This run uses the IHP SG13G2 PDK with a modified .lib file. The gates' delay, capacitance and power values were changed, so the results differ from those of the original IHP SG13G2. The other PDK files (.lef, .gds, wire RC) are unchanged.

==> src/rtl/sysbus_arbiter.sv <==
// Two-client Sysbus arbiter: client 0 is the instruction cache, client 1 the
// data cache. Round-robin bid/grant; a grant is held for one complete bus
// transaction (request beats, then RESP_BEATS response beats for reads).
//
// Ports:
//   clk, reset                   clock, asynchronous active-low reset
//   cN_bid / cN_grant            per-client bus request / registered grant
//   cN_reqcyc, cN_req, cN_reqtag client request beat (forwarded when granted)
//   cN_respack                   client accepts a response beat
//   cN_reqack, cN_respcyc        bus handshakes routed to the granted client
//   c_resp, c_resptag            bus response broadcast to both clients
//   bus_*                        Sysbus master port
module sysbus_arbiter #(
    parameter int unsigned BUS_DATA_WIDTH = 64,
    parameter int unsigned BUS_TAG_WIDTH  = 13,
    parameter int unsigned RESP_BEATS     = 8,
    parameter int unsigned WR_TAG_BIT     = 12
) (
    input  logic                      clk,
    input  logic                      reset,
    input  logic                      c0_bid,
    input  logic                      c1_bid,
    output logic                      c0_grant,
    output logic                      c1_grant,
    input  logic                      c0_reqcyc,
    input  logic                      c1_reqcyc,
    input  logic [BUS_DATA_WIDTH-1:0] c0_req,
    input  logic [BUS_DATA_WIDTH-1:0] c1_req,
    input  logic [BUS_TAG_WIDTH-1:0]  c0_reqtag,
    input  logic [BUS_TAG_WIDTH-1:0]  c1_reqtag,
    input  logic                      c0_respack,
    input  logic                      c1_respack,
    output logic                      c0_reqack,
    output logic                      c1_reqack,
    output logic                      c0_respcyc,
    output logic                      c1_respcyc,
    output logic [BUS_DATA_WIDTH-1:0] c_resp,
    output logic [BUS_TAG_WIDTH-1:0]  c_resptag,
    output logic                      bus_reqcyc,
    output logic [BUS_DATA_WIDTH-1:0] bus_req,
    output logic [BUS_TAG_WIDTH-1:0]  bus_reqtag,
    output logic                      bus_respack,
    input  logic                      bus_reqack,
    input  logic                      bus_respcyc,
    input  logic [BUS_DATA_WIDTH-1:0] bus_resp,
    input  logic [BUS_TAG_WIDTH-1:0]  bus_resptag
);

    localparam int unsigned CNT_WIDTH = $clog2(RESP_BEATS + 1);

    typedef enum logic [1:0] {StIdle, StReq, StResp} state_e;

    state_e                 state_q, state_d;
    logic [1:0]             grant_q, grant_d;
    logic                   prio_q, prio_d;        // client that wins a tie
    logic                   is_write_q, is_write_d;
    logic                   req_seen_q, req_seen_d;  // is_write already latched
    logic                   beat_done_q, beat_done_d; // >=1 request beat accepted
    logic [CNT_WIDTH-1:0]   cnt_q, cnt_d;
    logic                   rel;

    // Granted client's signals; all zero when no grant or in reset.
    logic                      g_bid;
    logic                      g_reqcyc;
    logic [BUS_DATA_WIDTH-1:0] g_req;
    logic [BUS_TAG_WIDTH-1:0]  g_tag;
    logic                      g_respack;

    always_comb begin
        g_bid     = 1'b0;
        g_reqcyc  = 1'b0;
        g_req     = '0;
        g_tag     = '0;
        g_respack = 1'b0;
        if (reset && grant_q[0]) begin
            g_bid     = c0_bid;
            g_reqcyc  = c0_reqcyc;
            g_req     = c0_req;
            g_tag     = c0_reqtag;
            g_respack = c0_respack;
        end else if (reset && grant_q[1]) begin
            g_bid     = c1_bid;
            g_reqcyc  = c1_reqcyc;
            g_req     = c1_req;
            g_tag     = c1_reqtag;
            g_respack = c1_respack;
        end
    end

    always_comb begin
        state_d     = state_q;
        grant_d     = grant_q;
        prio_d      = prio_q;
        is_write_d  = is_write_q;
        req_seen_d  = req_seen_q;
        beat_done_d = beat_done_q;
        cnt_d       = cnt_q;
        rel         = 1'b0;

        unique case (state_q)
            StIdle: begin
                if (c0_bid || c1_bid) begin
                    grant_d     = (c0_bid && (!c1_bid || !prio_q)) ? 2'b01 : 2'b10;
                    state_d     = StReq;
                    req_seen_d  = 1'b0;
                    beat_done_d = 1'b0;
                end
            end
            StReq: begin
                if (g_reqcyc && !req_seen_q) begin
                    is_write_d = g_tag[WR_TAG_BIT];
                    req_seen_d = 1'b1;
                end
                if (g_reqcyc && bus_reqack) begin
                    beat_done_d = 1'b1;
                end
                if (!g_reqcyc && beat_done_q) begin
                    if (is_write_q) begin
                        rel = 1'b1;
                    end else begin
                        state_d = StResp;
                    end
                end else if (!g_bid && !beat_done_q && !(g_reqcyc && bus_reqack)) begin
                    // Bid withdrawn before anything reached the bus.
                    rel = 1'b1;
                end
            end
            StResp: begin
                if (bus_respcyc && g_respack) begin
                    if (cnt_q == CNT_WIDTH'(RESP_BEATS - 1)) begin
                        cnt_d = '0;
                        rel   = 1'b1;
                    end else begin
                        cnt_d = cnt_q + 1'b1;
                    end
                end
            end
            default: state_d = StIdle;
        endcase

        if (rel) begin
            state_d = StIdle;
            grant_d = 2'b00;
            prio_d  = grant_q[0];  // the other client gets the next tie
        end
    end

    always_ff @(posedge clk or negedge reset) begin
        if (!reset) begin
            state_q     <= StIdle;
            grant_q     <= 2'b00;
            prio_q      <= 1'b0;
            is_write_q  <= 1'b0;
            req_seen_q  <= 1'b0;
            beat_done_q <= 1'b0;
            cnt_q       <= '0;
        end else begin
            state_q     <= state_d;
            grant_q     <= grant_d;
            prio_q      <= prio_d;
            is_write_q  <= is_write_d;
            req_seen_q  <= req_seen_d;
            beat_done_q <= beat_done_d;
            cnt_q       <= cnt_d;
        end
    end

    assign c0_grant    = grant_q[0];
    assign c1_grant    = grant_q[1];
    assign bus_reqcyc  = g_reqcyc;
    assign bus_req     = g_req;
    assign bus_reqtag  = g_tag;
    assign bus_respack = g_respack;
    assign c0_reqack   = reset & grant_q[0] & bus_reqack;
    assign c1_reqack   = reset & grant_q[1] & bus_reqack;
    assign c0_respcyc  = reset & grant_q[0] & bus_respcyc;
    assign c1_respcyc  = reset & grant_q[1] & bus_respcyc;
    assign c_resp      = bus_resp;
    assign c_resptag   = bus_resptag;

endmodule

==> config.mk <==
export PLATFORM = ihp-sg13g2
export DESIGN_NAME = sysbus_arbiter
export DESIGN_NICKNAME = d
export VERILOG_FILES = /design/src/rtl/sysbus_arbiter.sv
export SDC_FILE = /design/constraint.sdc
export NUM_CORES = 1
export LEC_CHECK = 0
export BUFFER_PORTS_ARGS = -buffer_cell sg13g2_buf_2
export CAP_MARGIN = 20
export CORE_MARGIN = 20
export CORE_UTILIZATION = 26
export DETAILED_ROUTE_END_ITERATION = 8
export LIB_FILES = /design/modified/sg13g2_stdcell_typ_1p20V_25C.lib
export PLACE_DENSITY = 0.82
export SLEW_MARGIN = 15
export SYNTH_ARGS = -nofsm -noshare
export SYNTH_HDL_FRONTEND = slang
export SYNTH_SLANG_ARGS = --single-unit
==> constraint.sdc <==
create_clock -name clk -period 0.9 [get_ports clk]
set_clock_uncertainty 0.1 [all_clocks]
set_input_delay 0.045 -clock clk [delete_from_list [all_inputs] [get_ports clk]]
set_output_delay 0.045 -clock clk [all_outputs]
set_load 0.005 [all_outputs]
==> ihp-sg13g2_excerpts/config.mk <==
# Excerpt of ihp-sg13g2/config.mk
# A value set with ?= is a default, which the design's own settings replace.
export DONT_USE_CELLS += \
sg13g2_lgcp_1 \
sg13g2_sighold \
sg13g2_slgcp_1 \
sg13g2_dfrbp_2
export IO_PLACER_V ?= Metal2
export IO_PLACER_H ?= Metal3
export MIN_ROUTING_LAYER    ?= Metal2
export MAX_ROUTING_LAYER    ?= Metal5
==> ihp-sg13g2_excerpts/tech.lef <==
# Excerpt of ihp-sg13g2/lef/sg13g2_tech.lef
LAYER Metal1
  TYPE ROUTING ;
  DIRECTION HORIZONTAL ;
  PITCH 0.42 ;
  WIDTH 0.16 ;
END Metal1
LAYER Metal2
  TYPE ROUTING ;
  DIRECTION VERTICAL ;
  PITCH 0.48 ;
  WIDTH 0.20 ;
END Metal2
LAYER Metal3
  TYPE ROUTING ;
  DIRECTION HORIZONTAL ;
  PITCH 0.42 ;
  WIDTH 0.20 ;
END Metal3
LAYER Metal4
  TYPE ROUTING ;
  DIRECTION VERTICAL ;
  PITCH 0.48 ;
  WIDTH 0.20 ;
END Metal4
LAYER Metal5
  TYPE ROUTING ;
  DIRECTION HORIZONTAL ;
  PITCH 0.42 ;
  WIDTH 0.20 ;
END Metal5
# Excerpt of ihp-sg13g2/lef/sg13g2_stdcell.lef
SITE CoreSite
  CLASS CORE ;
  SIZE 0.48 BY 3.78 ;
END CoreSite
==> ihp-sg13g2_excerpts/setRC.tcl <==
# Excerpt of ihp-sg13g2/setRC.tcl
# Resistance in kohm and capacitance in pF, per um of wire. Final timing uses extracted values instead.
set_layer_rc -layer Metal2 -resistance 2.53519E-03 -capacitance 1.69121E-04
set_layer_rc -layer Metal3 -resistance 1.54329E-03 -capacitance 1.82832E-04
set_layer_rc -layer Metal4 -resistance 6.31424E-04 -capacitance 1.66454E-04
set_layer_rc -layer Metal5 -resistance 6.84051E-04 -capacitance 8.57431E-05
set_wire_rc -signal -resistance 2.07259E-03 -capacitance 1.73072E-04
set_wire_rc -clock -resistance 2.48603E-03 -capacitance 1.44812E-04
==> ihp-sg13g2_excerpts/modified/cells.lib <==
/* modified .lib: these are not the original PDK's values */
/* Excerpt of the modified library that the flow read. Cells: for some kinds of gate, the type with
   the most total area after synthesis (run 1). Some cells of the worst setup path after synthesis
   (run 1) are included. Delay tables are given for some arcs of that path, cut to the rows and
   columns near its slews and loads. Of an arc's conditions, only those that set its delay on the
   path are kept. Further tables are examples, with their first few index points only. Other cells,
   attributes and tables are omitted. */
/* /design/modified/sg13g2_stdcell_typ_1p20V_25C.lib (modified) */
library (sg13g2_stdcell_typ_1p20V_25C) {
  delay_model : table_lookup;
  capacitive_load_unit (1,pf);
  leakage_power_unit : "1pW";
  time_unit : "1ns";
  voltage_unit : "1V";
  input_threshold_pct_fall : 50;
  input_threshold_pct_rise : 50;
  nom_voltage : 1.2;
  output_threshold_pct_fall : 50;
  output_threshold_pct_rise : 50;
  slew_lower_threshold_pct_fall : 20;
  slew_lower_threshold_pct_rise : 20;
  slew_upper_threshold_pct_fall : 80;
  slew_upper_threshold_pct_rise : 80;
  power_lut_template (POWER_7x7ds1) {
    variable_1 : input_transition_time;
    variable_2 : total_output_net_capacitance;
  }
  lu_table_template (TIMING_DELAY_7x7ds1) {
    variable_1 : input_net_transition;
    variable_2 : total_output_net_capacitance;
  }
  power_lut_template (passive_POWER_7x1ds1) {
    variable_1 : input_transition_time;
  }
  cell (sg13g2_a21o_1) {
    area : 12.7008;
    pin (X) {
      direction : "output";
      function : "((A1*A2)+B1)";
      max_capacitance : 0.3;
      timing () {
        related_pin : "A2";
        timing_sense : positive_unate;
        timing_type : combinational;
        when : "!B1";
        cell_fall (TIMING_DELAY_7x7ds1) {
          index_1 ("0.0186, 0.0966");
          index_2 ("0.001, 0.0234");
          values ( \
            "0.10357, 0.169984", \
            "0.135758, 0.20285" \
          );
        }
      }
    }
    pin (A1) {
      direction : "input";
      capacitance : 0.00244582;
    }
    pin (A2) {
      direction : "input";
      capacitance : 0.00252661;
    }
    pin (B1) {
      direction : "input";
      capacitance : 0.00236847;
    }
  }
  cell (sg13g2_a22oi_1) {
    area : 10.8486;
    cell_leakage_power : 116.647;
    pin (Y) {
      direction : "output";
      function : "!((A1*A2)+(B1*B2))";
      max_capacitance : 0.3;
      internal_power () {
        related_pin : "B2";
        rise_power (POWER_7x7ds1) {
          index_1 ("0.0186, 0.0966, 0.174");
          index_2 ("0.001, 0.0234, 0.039");
          values ( \
            "0.00295782, 0.00323712, 0.00322364", \
            "0.00265514, 0.00297866, 0.00304772", \
            "0.00271504, 0.00295647, 0.00294672" \
          );
        }
      }
    }
    pin (A1) {
      direction : "input";
      capacitance : 0.00279325;
    }
    pin (A2) {
      direction : "input";
      capacitance : 0.00278612;
    }
    pin (B1) {
      direction : "input";
      capacitance : 0.00273408;
    }
    pin (B2) {
      direction : "input";
      capacitance : 0.00271385;
    }
  }
  cell (sg13g2_and2_1) {
    area : 9.072;
    cell_leakage_power : 119.721;
    pin (X) {
      direction : "output";
      function : "(A*B)";
      max_capacitance : 0.3;
      timing () {
        related_pin : "A";
        timing_sense : positive_unate;
        timing_type : combinational;
        cell_rise (TIMING_DELAY_7x7ds1) {
          index_1 ("0.0186, 0.0966, 0.174");
          index_2 ("0.001, 0.0234");
          values ( \
            "0.0510491, 0.104013", \
            "0.0758351, 0.129549", \
            "0.0921005, 0.14645" \
          );
        }
      }
    }
    pin (A) {
      direction : "input";
      capacitance : 0.00246628;
    }
    pin (B) {
      direction : "input";
      capacitance : 0.00246004;
    }
  }
  cell (sg13g2_buf_1) {
    area : 7.2576;
    cell_leakage_power : 102.595;
    pin (X) {
      direction : "output";
      function : "A";
      max_capacitance : 0.3;
      internal_power () {
        related_pin : "A";
        rise_power (POWER_7x7ds1) {
          index_1 ("0.0186, 0.0966");
          index_2 ("0.001, 0.0234, 0.039");
          values ( \
            "0.0100002, 0.0107177, 0.0106993", \
            "0.00952534, 0.0101134, 0.0102478" \
          );
        }
      }
    }
    pin (A) {
      direction : "input";
      capacitance : 0.00199178;
    }
  }
  cell (sg13g2_buf_8) {
    area : 23.5872;
    pin (X) {
      direction : "output";
      function : "A";
      max_capacitance : 2.4;
      timing () {
        related_pin : "A";
        timing_sense : positive_unate;
        timing_type : combinational;
        cell_fall (TIMING_DELAY_7x7ds1) {
          index_1 ("0.0186, 0.0966, 0.174");
          index_2 ("0.001, 0.1872");
          values ( \
            "0.047911, 0.0977238", \
            "0.0761505, 0.126883", \
            "0.0949521, 0.147329" \
          );
        }
      }
    }
    pin (A) {
      direction : "input";
      capacitance : 0.00753789;
    }
  }
  cell (sg13g2_dfrbpq_1) {
    area : 48.9888;
    cell_leakage_power : 581.988;
    pin (Q) {
      direction : "output";
      function : "IQ";
      max_capacitance : 0.3;
      timing () {
        related_pin : "CLK";
        timing_sense : non_unate;
        timing_type : rising_edge;
        cell_fall (TIMING_DELAY_7x7ds1) {
          index_1 ("0.0186, 0.0966");
          index_2 ("0.001, 0.0234, 0.039");
          values ( \
            "0.100285, 0.135927, 0.158425", \
            "0.124731, 0.160454, 0.183042" \
          );
        }
      }
    }
    pin (CLK) {
      direction : "input";
      capacitance : 0.00246502;
      internal_power () {
        rise_power (passive_POWER_7x1ds1) {
          index_1 ("0.0186, 0.0966, 0.174");
          values ( \
            "0.0167911, 0.016204, 0.0162441" \
          );
        }
      }
    }
    pin (D) {
      direction : "input";
      capacitance : 0.00126346;
    }
    pin (RESET_B) {
      direction : "input";
      capacitance : 0.00452713;
    }
    ff (IQ,IQN) {
      clear : "RESET_B'";
      clocked_on : "CLK";
      next_state : "D";
    }
  }
  cell (sg13g2_inv_1) {
    area : 5.4432;
    cell_leakage_power : 76.8639;
    pin (Y) {
      direction : "output";
      function : "!(A)";
      max_capacitance : 0.3;
      timing () {
        related_pin : "A";
        timing_sense : negative_unate;
        timing_type : combinational;
        cell_rise (TIMING_DELAY_7x7ds1) {
          index_1 ("0.0186, 0.0966");
          index_2 ("0.001, 0.0234, 0.039");
          values ( \
            "0.0222099, 0.0916887, 0.138388", \
            "0.0430201, 0.137569, 0.186129" \
          );
        }
      }
    }
    pin (A) {
      direction : "input";
      capacitance : 0.00220794;
    }
  }
  cell (sg13g2_mux2_1) {
    area : 18.144;
    cell_leakage_power : 224.168;
    pin (X) {
      direction : "output";
      function : "(!S*A0)+(S*A1)";
      max_capacitance : 0.3;
      timing () {
        related_pin : "S";
        timing_sense : negative_unate;
        timing_type : combinational;
        when : "(A0 * !A1)";
        cell_rise (TIMING_DELAY_7x7ds1) {
          index_1 ("0.0186, 0.0966");
          index_2 ("0.001, 0.0234, 0.039");
          values ( \
            "0.0808934, 0.129363, 0.159941", \
            "0.104204, 0.152746, 0.183334" \
          );
        }
      }
    }
    pin (A0) {
      direction : "input";
      capacitance : 0.00283616;
    }
    pin (A1) {
      direction : "input";
      capacitance : 0.0029423;
    }
    pin (S) {
      direction : "input";
      capacitance : 0.00515132;
    }
  }
  cell (sg13g2_nand2_1) {
    area : 7.2576;
    cell_leakage_power : 91.8075;
    pin (Y) {
      direction : "output";
      function : "!(A*B)";
      max_capacitance : 0.3;
    }
    pin (A) {
      direction : "input";
      capacitance : 0.00274163;
    }
    pin (B) {
      direction : "input";
      capacitance : 0.00282921;
    }
  }
  cell (sg13g2_nand3b_1) {
    area : 12.7008;
    pin (Y) {
      direction : "output";
      function : "!(!A_N*B*C)";
      max_capacitance : 0.3;
      timing () {
        related_pin : "A_N";
        timing_sense : positive_unate;
        timing_type : combinational;
        cell_fall (TIMING_DELAY_7x7ds1) {
          index_1 ("0.0186, 0.0966, 0.174");
          index_2 ("0.001, 0.0234");
          values ( \
            "0.0753866, 0.211916", \
            "0.106632, 0.243181", \
            "0.125861, 0.262483" \
          );
        }
      }
    }
    pin (A_N) {
      direction : "input";
      capacitance : 0.00211143;
    }
    pin (B) {
      direction : "input";
      capacitance : 0.00282444;
    }
    pin (C) {
      direction : "input";
      capacitance : 0.00284035;
    }
  }
  cell (sg13g2_nor2_1) {
    area : 7.2576;
    cell_leakage_power : 151.75;
    pin (Y) {
      direction : "output";
      function : "!(A+B)";
      max_capacitance : 0.3;
      timing () {
        related_pin : "A";
        timing_sense : negative_unate;
        timing_type : combinational;
        cell_rise (TIMING_DELAY_7x7ds1) {
          index_1 ("0.0186, 0.0966");
          index_2 ("0.001, 0.0234");
          values ( \
            "0.0247493, 0.102021", \
            "0.0387103, 0.120384" \
          );
        }
      }
    }
    pin (A) {
      direction : "input";
      capacitance : 0.00294946;
    }
    pin (B) {
      direction : "input";
      capacitance : 0.00283149;
    }
  }
  cell (sg13g2_o21ai_1) {
    area : 9.072;
    cell_leakage_power : 116.509;
    pin (Y) {
      direction : "output";
      function : "!((A1+A2)*B1)";
      max_capacitance : 0.3;
      timing () {
        related_pin : "B1";
        timing_sense : negative_unate;
        timing_type : combinational;
        when : "(!A1 * A2)";
        cell_fall (TIMING_DELAY_7x7ds1) {
          index_1 ("0.0186, 0.0966, 0.174");
          index_2 ("0.001, 0.0234");
          values ( \
            "0.0277846, 0.114133", \
            "0.0467, 0.150064", \
            "0.0567444, 0.180779" \
          );
        }
      }
    }
    pin (A1) {
      direction : "input";
      capacitance : 0.00269724;
    }
    pin (A2) {
      direction : "input";
      capacitance : 0.00267248;
    }
    pin (B1) {
      direction : "input";
      capacitance : 0.0025677;
    }
  }
  cell (sg13g2_or2_1) {
    area : 9.072;
    cell_leakage_power : 182.683;
    pin (X) {
      direction : "output";
      function : "(A+B)";
      max_capacitance : 0.3;
      timing () {
        related_pin : "A";
        timing_sense : positive_unate;
        timing_type : combinational;
        cell_rise (TIMING_DELAY_7x7ds1) {
          index_1 ("0.0186, 0.0966, 0.174");
          index_2 ("0.001, 0.0234");
          values ( \
            "0.0462207, 0.10032", \
            "0.0766949, 0.131223", \
            "0.0963475, 0.151588" \
          );
        }
      }
    }
    pin (A) {
      direction : "input";
      capacitance : 0.00224656;
    }
    pin (B) {
      direction : "input";
      capacitance : 0.00209038;
    }
  }
  cell (sg13g2_xor2_1) {
    area : 14.5152;
    cell_leakage_power : 231.021;
    pin (X) {
      direction : "output";
      function : "(A^B)";
      max_capacitance : 0.3;
      timing () {
        related_pin : "A";
        timing_sense : non_unate;
        timing_type : combinational;
        cell_rise (TIMING_DELAY_7x7ds1) {
          index_1 ("0.0186, 0.0966, 0.174");
          index_2 ("0.001, 0.0234, 0.039");
          values ( \
            "0.0463937, 0.150627, 0.222016", \
            "0.0689983, 0.176776, 0.248397", \
            "0.0828315, 0.198788, 0.271009" \
          );
        }
      }
    }
    pin (A) {
      direction : "input";
      capacitance : 0.00580272;
    }
    pin (B) {
      direction : "input";
      capacitance : 0.00518697;
    }
  }
}
(results with the modified .lib)
=== After elaboration in Yosys (flattened, before gate mapping) ===
Cells that the tools add are included.

* Eq/ne operators: 10
* Bitwise operators: 6
* Add/subtract/negate cells: 1
* Multiplexer cells: 31
* Reduce and logical (&&, ||, !) cells: 28

{| class="wikitable"
|+ Operators by type and width
! operator !! number
|-
| 64-bit 2-to-1 mux || 2
|-
| 13-bit 2-to-1 mux || 2
|-
| 2-bit 2-to-1 mux || 8
|-
| 1-bit 2-to-1 mux || 14
|-
| 1-bit logical AND || 9
|-
| 3-bit != test (second input constant) || 3
|-
| 2-bit != test (second input constant) || 4
|-
| 1-bit logical NOT || 7
|-
| 1-bit AND || 6
|-
| 1-bit case mux with 2 select lines || 3
|-
| 2-bit case mux with 3 select lines || 1
|-
| 2-bit AND reduction || 3
|-
| 3-bit AND reduction || 2
|-
| 2-bit nonzero test || 3
|-
| 4-bit by 1-bit adder with 4-bit output (second input constant) || 1
|-
| 4-bit by 3-bit == test with 1-bit output (second input constant) || 1
|-
| 4-bit 2-to-1 mux || 1
|-
| 4-bit AND reduction || 1
|-
| 2-bit by 1-bit == test with 1-bit output (second input constant) || 1
|-
| 2-bit == test (second input constant) || 1
|-
| 2-bit logical NOT || 1
|-
| 1-bit logical OR || 2
|}

* Input port bits: 241
* Flip-flop bits (word level): 12
* Output and inout bits: 162
* Word-level logic and storage cells: 83

=== Depth between registers and ports, before layout ===
Gate-level depths: netlist (run 1).

* Depth in word-level cells: 11
* Depth in mapped cells: 7
* Mapped depth without buffers: 6

=== Worst setup path after synthesis (run 1) ===
No wires, ideal clock.

* Path kind: register to register
* From: register grant_q[0]
* To: register prio_q
* Slack: -0.016 ns
* Buffers on the path: 1
* Required time: 0.725 ns
* Library setup time: 0.075 ns
* Stages on the path, launching flop included: 7
* Arrival time: 0.741 ns
* Clock period less this slack: 0.916 ns
* Cells stage by stage: dfrbpq_1 > buf_8 > nand3b_1 > a21o_1 > a22oi_1 > o21ai_1 > mux2_1

* Longest elaborated chain between the ends: 8
* Elaborated cells on any way between the ends: 16
* Classes of those cells: mux (7); reduce/logical (9)

{| class="wikitable"
|+ Ends and longest elaborated chain
! item !! line !! source
|-
| start, declared || 54 || <nowiki>logic [1:0] grant_q, grant_d;</nowiki>
|-
| start signal, assigned || 159 || <nowiki>grant_q <= grant_d;</nowiki>
|-
| 1-bit logical AND || 75 || <nowiki>if (reset && grant_q[0]) begin</nowiki>
|-
| 1-bit 2-to-1 mux || 75 ||
|-
| 1-bit logical NOT or 1-bit logical AND (tied branches) || 123 || <nowiki>end else if (!g_bid && !beat_done_q && !(g_reqcyc && bus_reqack)) begin</nowiki>
|-
| 1-bit logical AND or 1-bit logical NOT (tied branches) || 123 ||
|-
| 1-bit logical AND || 123 ||
|-
| 1-bit 2-to-1 mux || 123 ||
|-
| 1-bit 2-to-1 mux || 117 || <nowiki>if (!g_reqcyc && beat_done_q) begin</nowiki>
|-
| 1-bit case mux with 2 select lines || 100 || <nowiki>unique case (state_q)</nowiki>
|-
| end signal, assigned || 160 || <nowiki>prio_q <= prio_d;</nowiki>
|-
| end, declared || 55 || <nowiki>logic prio_q, prio_d;</nowiki>
|}

Several ways; a longest one is shown, not always the timed one.
A chain may end at the register's enable or synchronous reset.

=== Worst setup path after layout (run 1) ===
* From: register grant_q[0]
* To: register beat_done_q

* Longest elaborated chain between the ends: 5

{| class="wikitable"
|+ Ends and longest elaborated chain
! item !! line !! source
|-
| 1-bit logical AND || 75 ||
|-
| 1-bit 2-to-1 mux || 75 ||
|-
| 1-bit logical AND || 114 || <nowiki>if (g_reqcyc && bus_reqack) begin</nowiki>
|-
| 2-bit != test (no source line) || -- ||
|-
| 3-bit AND reduction (no source line) || -- ||
|-
| end signal, assigned || 163 || <nowiki>beat_done_q <= beat_done_d;</nowiki>
|-
| end, declared || 58 || <nowiki>logic beat_done_q, beat_done_d;</nowiki>
|}

Every way passes these cells.

=== The excerpt's cells in the synthesized netlist (run 1) ===
{| class="wikitable"
|+ Instances and area
! cell type !! number !! area (µm²)
|-
| a22oi_1 || 78 || 846.2
|-
| buf_1 || 94 || 682.2
|-
| dfrbpq_1 || 12 || 587.9
|-
| inv_1 || 83 || 451.8
|-
| nand2_1 || 8 || 58.1
|-
| and2_1 || 6 || 54.4
|-
| a21o_1 || 4 || 50.8
|-
| nor2_1 || 7 || 50.8
|-
| mux2_1 || 2 || 36.3
|-
| or2_1 || 4 || 36.3
|-
| xor2_1 || 2 || 29.0
|-
| o21ai_1 || 3 || 27.2
|-
| buf_8 || 1 || 23.6
|-
| nand3b_1 || 1 || 12.7
|-
| other types (9) || 25 || 252.2
|-
| total || 330 || 3,199.5
|}

=== Cell delays on the worst setup path before layout (run 1) ===
No wires, ideal clock.

* Path kind: register to register
* Launch clock arrival: 0.0000 ns

{| class="wikitable"
|+ Arc by arc
! cell type !! timing arc !! edge in and out !! slew at the input (ns) !! output load (pF) !! cell delay (ns) !! arrival at the output (ns)
|-
| dfrbpq_1 || CLK->Q || rise->fall || 0.0000 || 0.0124 || 0.1126 || 0.1126
|-
| buf_8 || A->X || fall->fall || 0.0307 || 0.0234 || 0.0583 || 0.1709
|-
| nand3b_1 || A_N->Y || fall->fall || 0.0188 || 0.0050 || 0.0997 || 0.2706
|-
| a21o_1 || A2->X || fall->fall || 0.0693 || 0.0098 || 0.1507 || 0.4213
|-
| a22oi_1 || A1->Y || fall->rise || 0.0489 || 0.0078 || 0.1084 || 0.5298
|-
| o21ai_1 || B1->Y || rise->fall || 0.1080 || 0.0137 || 0.1083 || 0.6381
|-
| mux2_1 || S->X || fall->rise || 0.0920 || 0.0012 || 0.1034 || 0.7415
|}

* Arrival time: 0.7415 ns
* Required time: 0.7253 ns
* Slack: -0.0162 ns

(results with the modified .lib)
==> flow_summary.yaml, run 1 <==
floorplanning:
  rows: 28
  initial_core_util: 0.2741
  die-area_mm2: 0.02280
  ios: 403
  die_y_um: 151.0
  core_mm2: 0.01168
  nWellTaps: 0
  die_w_um: 151.0
pwr:
  p_per_area_mw_per_mm2: 709.5
  power_mw: 5.189
  peakVddDrop_mv: 17.50
  power.leakage_nw: 432.8
critical_path:
  cp-end-kind: "flop"
  crit_slowest_cell: "a21o_1"
  cp_top_family: "simple AND/OR/NAND/NOR gates"
  worstSetupStartpointType: "flop"
  worstSetupPathType: "reg -> reg"
  worstPathRequired_ps: 850
  slowest_delay_ps: 170
  arrival_ps: 910
  path_cells: "nand3b_1, a21o_1, buf_1, nand2b_2, or2_1, a21oi_1"
  crit_buf_inv: 1
  crit_fanout: 5
detailed_routing:
  routedWlPerCell_um: 41.02
  viasPerCell: 5.958
  wl_metal2_mm: 11.88
  dr_total_vias: 3730
  dr_wl_metal3_mm: 10.73
  postRouteAntennaNets: 0
  drc_errors: 0
  first_iter_violations: 384
  dr_wl_metal4_mm: 2.961
  drtPass1Iterations: 4
  wl_mm: 25.68
layout:
  syn2layout_area_growth_pct: 128.4
  fin_cells: 626
  nets: 868
  insertedDiodeCount: 0
  layout-drive-gt1-share: 0.4808
place:
  io_buffers: 248
  gp_congestion: 0.6281
  place_ws_ps: -41.48
  hpwl_mm: 14.88
  dp.cells: 524
status:
  status: "finished, violations left"
  violations: "negative setup slack"
timing:
  rsz0062_at_grt: "true"
  fin_crit_sh: 1.060
  slew_violations: 0
  tightestPinTransition_ps: 147.9
  final-hold-violation-count: 0
  relSlewSlack: 0.9410
  hold_ws_ps: 27.43
  period_needed_ps: 954.4
  fmax_mhz: 1048
  setup_viol: 45
  fanout_violations: 0
  fin_ws_ps: -54.41
logic_synthesis:
  ys_ff_latch: 12
  yosysTopAreaCellShare: 0.2645
  yosysWarningCount: 1
  yosysSeqAreaShare: 0.1837
  synth.net_count: 571
  synth_top_area_cell: "a22oi_1"
  synthTopCellsByArea: "a22oi_1, buf_1, dfrbpq_1, inv_1, a21oi_1"
  synth.avg_cell_area_um2: 9.704
  syn_inst: 330
  synth_area_mm2: 0.003202
  ys_types: 23
cts:
  path_clk_slew_ps: 40
  insertion_delay_ps: 130
  cts_tree: "done"
  numCtsBuffers: 3
  cts.sinks: 12
  clock_path_buffers: 2
  cts_htree_levels: 1
  ctsRootBufferMaster: "buf_4"
global_routing:
  grt_pass1_wl_mm: 32.89
  overflow: 0
  grt_max_degree: 9
  antenna_found_initial: 0
  grt_pass1_vias: 3524
  track_usage: 0.1394
worst_hold_path:
  hold_path_class: "in -> async"
run:
  drv_cap: 0
==> cells in the final DEF, fill, tap and decap left out <==
master and n:
or3_1 1, xnor2_1 1, inv_1 82, nor3_1 2, xor2_1 2, nor2_2 2
buf_2 256, nand2_1 6, o21ai_1 3, nand3_1 1, nand3b_1 1, a21oi_1 5
dlygate4sd3_1 79, nor2_1 5, a21oi_2 3, a21o_1 4, buf_8 12, nand2_2 2
nor2b_1 3, or2_1 4, and2_1 6, nor3_2 1, mux2_1 2, nand2b_1 2
buf_16 13, buf_1 23, dfrbpq_2 2, inv_2 1, dfrbpq_1 10, buf_4 8
nor4_1 1, and3_1 4, a22oi_1 78, nand2b_2 1
==> power breakdown <==
part	total (mW)	internal, mW	switching (mW)
Sequential	1.44	1.37	0.0668
Clock	0.360	0.237	0.123
Combinational	3.39	2.39	1.01
Total	5.19	3.99	1.20
==> worst paths after layout <==
kind	endpoint	slack, ps	startpoint	cells after the start
setup / recovery	beat_done_q$_DFFE_PN0P_	-50	grant_q[0]$_DFFE_PN0P_	6
hold / removal	beat_done_q$_DFFE_PN0P_	30	reset	2
setup reg to reg	beat_done_q$_DFFE_PN0P_	-50	grant_q[0]$_DFFE_PN0P_	6
hold reg to reg	cnt_q[3]$_DFFE_PN0P_	70	cnt_q[3]$_DFFE_PN0P_	1
max in group asynchronous	grant_q[1]$_DFFE_PN0P_	420	reset	2
min in group clk	beat_done_q$_DFFE_PN0P_	30	bus_reqack	4
==> cell families after synthesis <==
group / synth area share
flip-flops: 0.1837
AO/OA/AOI/OAI: 0.3115
multiplexers: 0.01134
buffers and inverters: 0.3618
XOR/XNOR: 0.01361
AND/OR/NAND/NOR: 0.1180
==> layer usage <==
metal	vias to the layer above	global-route usage	share of wire
Metal1	1609	-	-
Metal2	1799	0.3361	0.46
Metal3	316	0.1950	0.42
Metal4	6	0.04625	0.12
Metal5	-	0.002402	0.0042
==> sequential cells by signal (all words and copies together) (netlist names) <==
signal	count
cnt_q	4
grant_q	2
state_q	2
beat_done_q	1
is_write_q	1
prio_q	1
req_seen_q	1
==> cells in the mapped netlist (all sizes together) <==
cell	instances
o21ai	3
nand3b	1
inv	83
nor2	7
a22oi	78
or2	4
nor3	3
and2	6
nand2b	3
nand3	1
dfrbpq	12
and3	4
a21o	4
nand2	8
or3	1
a21oi	8
nor4	1
mux2	2
buf	95
xnor2	1
xor2	2
nor2b	3
==> layout make-up <==
| class | instances | area [µm²] |
|---|---|---|
| fill | 545 | 4371 |
| multi-input combinational | 140 | 1501 |
| sequential | 12 | 591.5 |
| clock buffer | 4 | 50.80 |
| timing repair buffer | 387 | 4717 |
| inverter | 83 | 453.6 |
==> stage by stage <==
stage / area, µm² / utilization / TNS [ps]
2_1_floorplan: 3204 / - / -9.561
3_3_place_gp: 5193 / 0.4444 / 0
3_5_place_dp: 5193 / 0.4444 / -185.9
4_1_cts: 6773 / 0.5797 / -501.8
5_1_grt: 7314 / 0.6259 / -4205
6_report: 7314 / 0.6259 / -981.0
==> what timing repair did <==
item | in CTS | in global routing
cloned | 0 | 0
endpoints found under the setup margin | 82 | 87
setup buffers | 13 | 11
pin swaps | 14 | 60
gates resized for setup | 27 | 48
hold endpoints to repair | 79 | 0
hold buffers | 79 | 0
Note: power is estimated with default switching activity, not from simulation.
==> inputs of run 2 (changes only) <==
- REMOVE_ABC_BUFFERS: unset -> 1
(results with the modified .lib)
==> flow_summary.yaml, run 2 (same netlist as run 1, synthesis figures left out) <==
place:
  hpwl_mm: 22.89
  gp_congestion: 0.6929
  io_buffers: 248
  place_ws_ps: -30.10
  dp.cells: 523
floorplanning:
  initial_core_util: 0.2741
  rows: 28
  die_w_um: 151.0
  die_y_um: 151.0
  core_mm2: 0.01168
  die-area_mm2: 0.02280
  ios: 403
  nWellTaps: 0
timing:
  tns_ps: -522.0
  fmax_mhz: 1033
  hold_ws_ps: 8.165
  period_needed_ps: 967.9
  rsz0062_at_grt: "true"
  slew_violations: 0
  relSlewSlack: 0.9398
  fin_crit_sh: 1.075
  fin_ws_ps: -67.86
  setup_viol: 24
  tightestPinTransition_ps: 151.0
  fanout_violations: 0
  final-hold-violation-count: 0
status:
  status: "finished, violations left"
  violations: "negative setup slack"
critical_path:
  cp-end-kind: "flop"
  r2r_slack_ps: -70
  r2r_cells: 8
  arrival_ps: 910
  startpoint: "grant_q[0]$_DFFE_PN0P_"
  worstSetupStartpointType: "flop"
  worstPathRequired_ps: 840
  crit_fanout: 3
  reg2reg_from: "grant_q[0]$_DFFE_PN0P_"
  rr_endpoint: "beat_done_q$_DFFE_PN0P_"
  worstSetupPathType: "reg -> reg"
global_routing:
  grt_pass1_vias: 3441
  grt_max_degree: 9
  track_usage: 0.1634
  overflow: 0
  antenna_found_initial: 10
  grt_pass1_wl_mm: 36.18
worst_hold_path:
  hold_start: "c1_bid"
  hold_path_class: "in -> reg"
  hold_depth: 3
  holdPathEnd: "grant_q[1]$_DFFE_PN0P_"
layout:
  fin_cells: 639
  nets: 875
  layout-drive-gt1-share: 0.4873
  top_regs: "cnt_q x4, grant_q x2, state_q x2"
  largest_register_ffs: 4
  top_register: "cnt_q"
  layout_common_cells: "buf_2, inv_1, a22oi_1"
  syn2layout_area_growth_pct: 136.3
  final_util: 0.6477
  final_common_cell: "buf_2"
  nFillCells: 570
detailed_routing:
  drc_errors: 0
  viasPerCell: 5.762
  postRouteAntennaNets: 0
  dr_total_vias: 3682
  drtPass1Iterations: 5
  routedWlPerCell_um: 46.57
  first_iter_violations: 304
  wl_mm: 29.76
pwr:
  power.leakage_nw: 410.2
  peakVddDrop_mv: 37.74
  p_per_area_mw_per_mm2: 715.9
cts:
  numCtsBuffers: 3
  clock_path_buffers: 2
  cts.sinks: 12
  cts_tree: "done"
  ctsRootBufferMaster: "buf_4"
  insertion_delay_ps: 130
  cts_htree_levels: 1
  path_clk_slew_ps: 30
run:
  drv_cap: 0
run 2: cell types whose count changed in the layout (fill, tap and decap cells not counted), sizes merged:
cell | previous run | this run
antennanp | 0 | 7
buf | 312 | 320
dlygate4sd3 | 79 | 77
run 2: how the worst max path moves through the flow:
stage / depth (start not counted) / slack, ps / end
after floorplan: 5 / -650 / prio_q$_DFFE_PN0P_
after global placement: 6 / 10 / beat_done_q$_DFFE_PN0P_
after detailed placement: 5 / -30 / prio_q$_DFFE_PN0P_
after CTS: 8 / -8 / bus_req[34]
after global routing: 8 / -120 / beat_done_q$_DFFE_PN0P_
final: 8 / -70 / beat_done_q$_DFFE_PN0P_
run 2: timing repair:
item / CTS / global route
setup buffers: 12 / 21
pin swaps: 13 / 54
resized for setup: 32 / 66
endpoints found under the setup margin: 80 / 84
hold buffers: 77 / 0
endpoints found under the hold margin: 77 / 0
run 2: area by class of cell:
| cell class | instances | area (µm²) | area share |
|---|---|---|---|
| Antenna cell | 7 | 38.10 | 0.005035 |
| Clock buffer | 3 | 43.55 | 0.005754 |
| Inverter | 83 | 455.4 | 0.06018 |
| Multi-Input combinational cell | 140 | 1530 | 0.2021 |
| Sequential cell | 12 | 591.5 | 0.07816 |
| Timing Repair Buffer | 394 | 4910 | 0.6488 |
run 2: metrics by stage:
step	total power, mW	cell area, µm²
floorplan	2.146	2497
global placement	3.414	5113
detailed placement	3.474	5113
CTS	4.526	6722
global route	5.576	7557
finish	5.418	7568
run 2: report_power, final:
group	total (mW)	internal [mW]	switching (mW)
Combinational	3.66	2.61	1.05
Clock	0.315	0.214	0.100
Sequential	1.45	1.37	0.0759
Total	5.42	4.19	1.22
run 2: critical path, cell delays in order (launching register included):
cell	delay (ps)
dfrbpq_2	130
nand3b_1	130
buf_1	70
buf_1	40
a21o_1	120
buf_1	60
a21oi_2	70
a21oi_2	90
a21oi_2	70
run 2: per-layer routing:
| layer | vias up | GRT usage | wire, µm |
|---|---|---|---|
| Metal1 | 1627 | - | - |
| Metal2 | 1744 | 0.3453 | 12010 |
| Metal3 | 293 | 0.2644 | 14220 |
| Metal4 | 18 | 0.04604 | 3198 |
| Metal5 | - | 0.01057 | 329 |
==> inputs of run 3 (changes only) <==
- BUFFER_PORTS_ARGS: -buffer_cell sg13g2_buf_2 -> -buffer_cell sg13g2_buf_4
- CORE_UTILIZATION: 26 -> 31
- PLACE_DENSITY: 0.82 -> 0.92
- clock period: 0.9 -> 1.25 ns (I/O delays scaled with it)
(results with the modified .lib)
==> flow_summary.yaml, run 3 (same netlist as run 1, synthesis figures left out) <==
global_routing:
  overflow: 0
  grt_pass1_wl_mm: 31.33
  track_usage: 0.1611
  antenna_found_initial: 0
  grt_max_degree: 9
  grt_pass1_vias: 2811
place:
  io_buffers: 248
  dp.cells: 514
  placed_area_mm2: 0.006329
  gp_congestion: 0.7570
  place_ws_ps: 205.5
  hpwl_mm: 23.30
cts:
  cts_setup_buffers: 0
  clock_path_buffers: 2
  cts_tree: "done"
  cts_htree_levels: 1
  cts.sinks: 12
  numCtsBuffers: 3
  path_clk_slew_ps: 30
  insertion_delay_ps: 120
  ctsRootBufferMaster: "buf_4"
timing:
  fin_ws_ps: 145.4
  fmax_mhz: 905.3
  period_needed_ps: 1105
  hold_ws_ps: 25.04
  fin_crit_sh: 0.8837
  fanout_violations: 0
  setup_viol: 0
  relSlewSlack: 0.9262
  final-hold-violation-count: 0
  tns_ps: 0
  rsz0062_at_grt: "false"
  slew_violations: 0
  tightestPinTransition_ps: 185.2
layout:
  layout-drive-gt1-share: 0.4942
  stdcell_area_mm2: 0.006392
  final_util: 0.6422
  insertedDiodeCount: 0
  fin_cells: 518
  nFillCells: 512
  final_common_cell: "buf_4"
  top_register: "cnt_q"
  layout_common_cells: "buf_4, inv_1, a22oi_1"
  largest_register_ffs: 4
  top_regs: "cnt_q x4, grant_q x2, state_q x2"
  syn2layout_area_growth_pct: 99.60
  nets: 761
  seq_area_um2: 587.9
  multi_input_area_mm2: 0.001461
pwr:
  peakVddDrop_mv: 13.82
  p_per_area_mw_per_mm2: 492.1
  power_mw: 3.146
  power.leakage_nw: 341.2
worst_hold_path:
  hold_path_class: "in -> out"
critical_path:
  r2r_cells: 6
  path_depth: 7
  cp_common_cell: "buf_1"
  startpoint: "grant_q[1]$_DFFE_PN0P_"
  rr_endpoint: "state_q[0]$_DFFE_PN0P_"
  slowest_delay_ps: 140
  path_cells: "nand2_1, nor2_2, buf_1, buf_1, a22oi_1, inv_1, buf_4"
  reg2reg_from: "grant_q[0]$_DFFE_PN0P_"
  crit_slowest_cell: "dfrbpq_1"
  worstSetupPathType: "reg -> out"
  worstSetupStartpointType: "flop"
  arrival_ps: 940
  crit_fanout: 7
  cp-end-kind: "output pin"
  endpoint: "bus_req[11]"
  crit_buf_inv: 4
  r2r_slack_ps: 190
  worstPathRequired_ps: 1090
  cp_top_family: "buffers and inverters"
detailed_routing:
  drc_errors: 0
  first_iter_violations: 173
  viasPerCell: 5.450
  wl_mm: 24.55
  postRouteAntennaNets: 0
  routedWlPerCell_um: 47.40
  dr_total_vias: 2823
  drtPass1Iterations: 4
floorplanning:
  ios: 403
  nWellTaps: 0
  core_mm2: 0.009954
  die-area_mm2: 0.02006
  die_w_um: 141.6
  rows: 26
  initial_core_util: 0.3217
  die_y_um: 141.6
run:
  drv_cap: 0
status:
  status: "completed"
run 3: changes by cell type in the layout (fill, tap and decap cells not counted), moves of 3 or more:
cell / previous run / this run
antennanp: 7 / 0
buf_1: 30 / 27
a21oi_1: 3 / 8
a21oi_2: 5 / 0
buf_4: 5 / 251
buf_2: 254 / 4
dlygate4sd3_1: 77 / 1
buf_16: 17 / 0
buf_8: 14 / 0
run 3: routing by layer:
metal   global-route usage  routed length (µm)
Metal5             0.01191                 484
Metal3              0.2884               12750
Metal4            0.007809                1057
Metal2              0.3407               10260
run 3: timing repair:
| action | CTS | global route |
|---|---|---|
| hold buffers | 1 | 0 |
| setup endpoints to repair | 0 | 1 |
| endpoints found under the hold margin | 1 | 0 |
| gates resized for setup | 0 | 1 |
run 3: layout make-up:
| class | instances | area share |
|---|---|---|
| multi-input cells | 140 | 0.2285 |
| flip-flops and latches | 12 | 0.09197 |
| repair buffers | 280 | 0.6020 |
| clock buffers | 3 | 0.006812 |
| inverters | 83 | 0.07068 |
run 3: power breakdown:
part           switching [mW]  total (mW)  internal (mW)
sequential             0.0489        1.03          0.982
clock                  0.0721       0.227          0.154
combinational           0.548        1.89           1.34
run 3: worst min path at each step:
| stage | endpoint | startpoint | cells after the start | slack [ps] |
|---|---|---|---|---|
| floorplan | beat_done_q$_DFFE_PN0P_ | reset | 0 | 30 |
| global placement | c_resp[11] | bus_resp[11] | 0 | 30 |
| detailed placement | c_resp[11] | bus_resp[11] | 0 | 30 |
| CTS | c_resp[11] | bus_resp[11] | 0 | 30 |
| global route | c_resp[11] | bus_resp[11] | 0 | 30 |
| finish | c_resp[11] | bus_resp[11] | 0 | 30 |
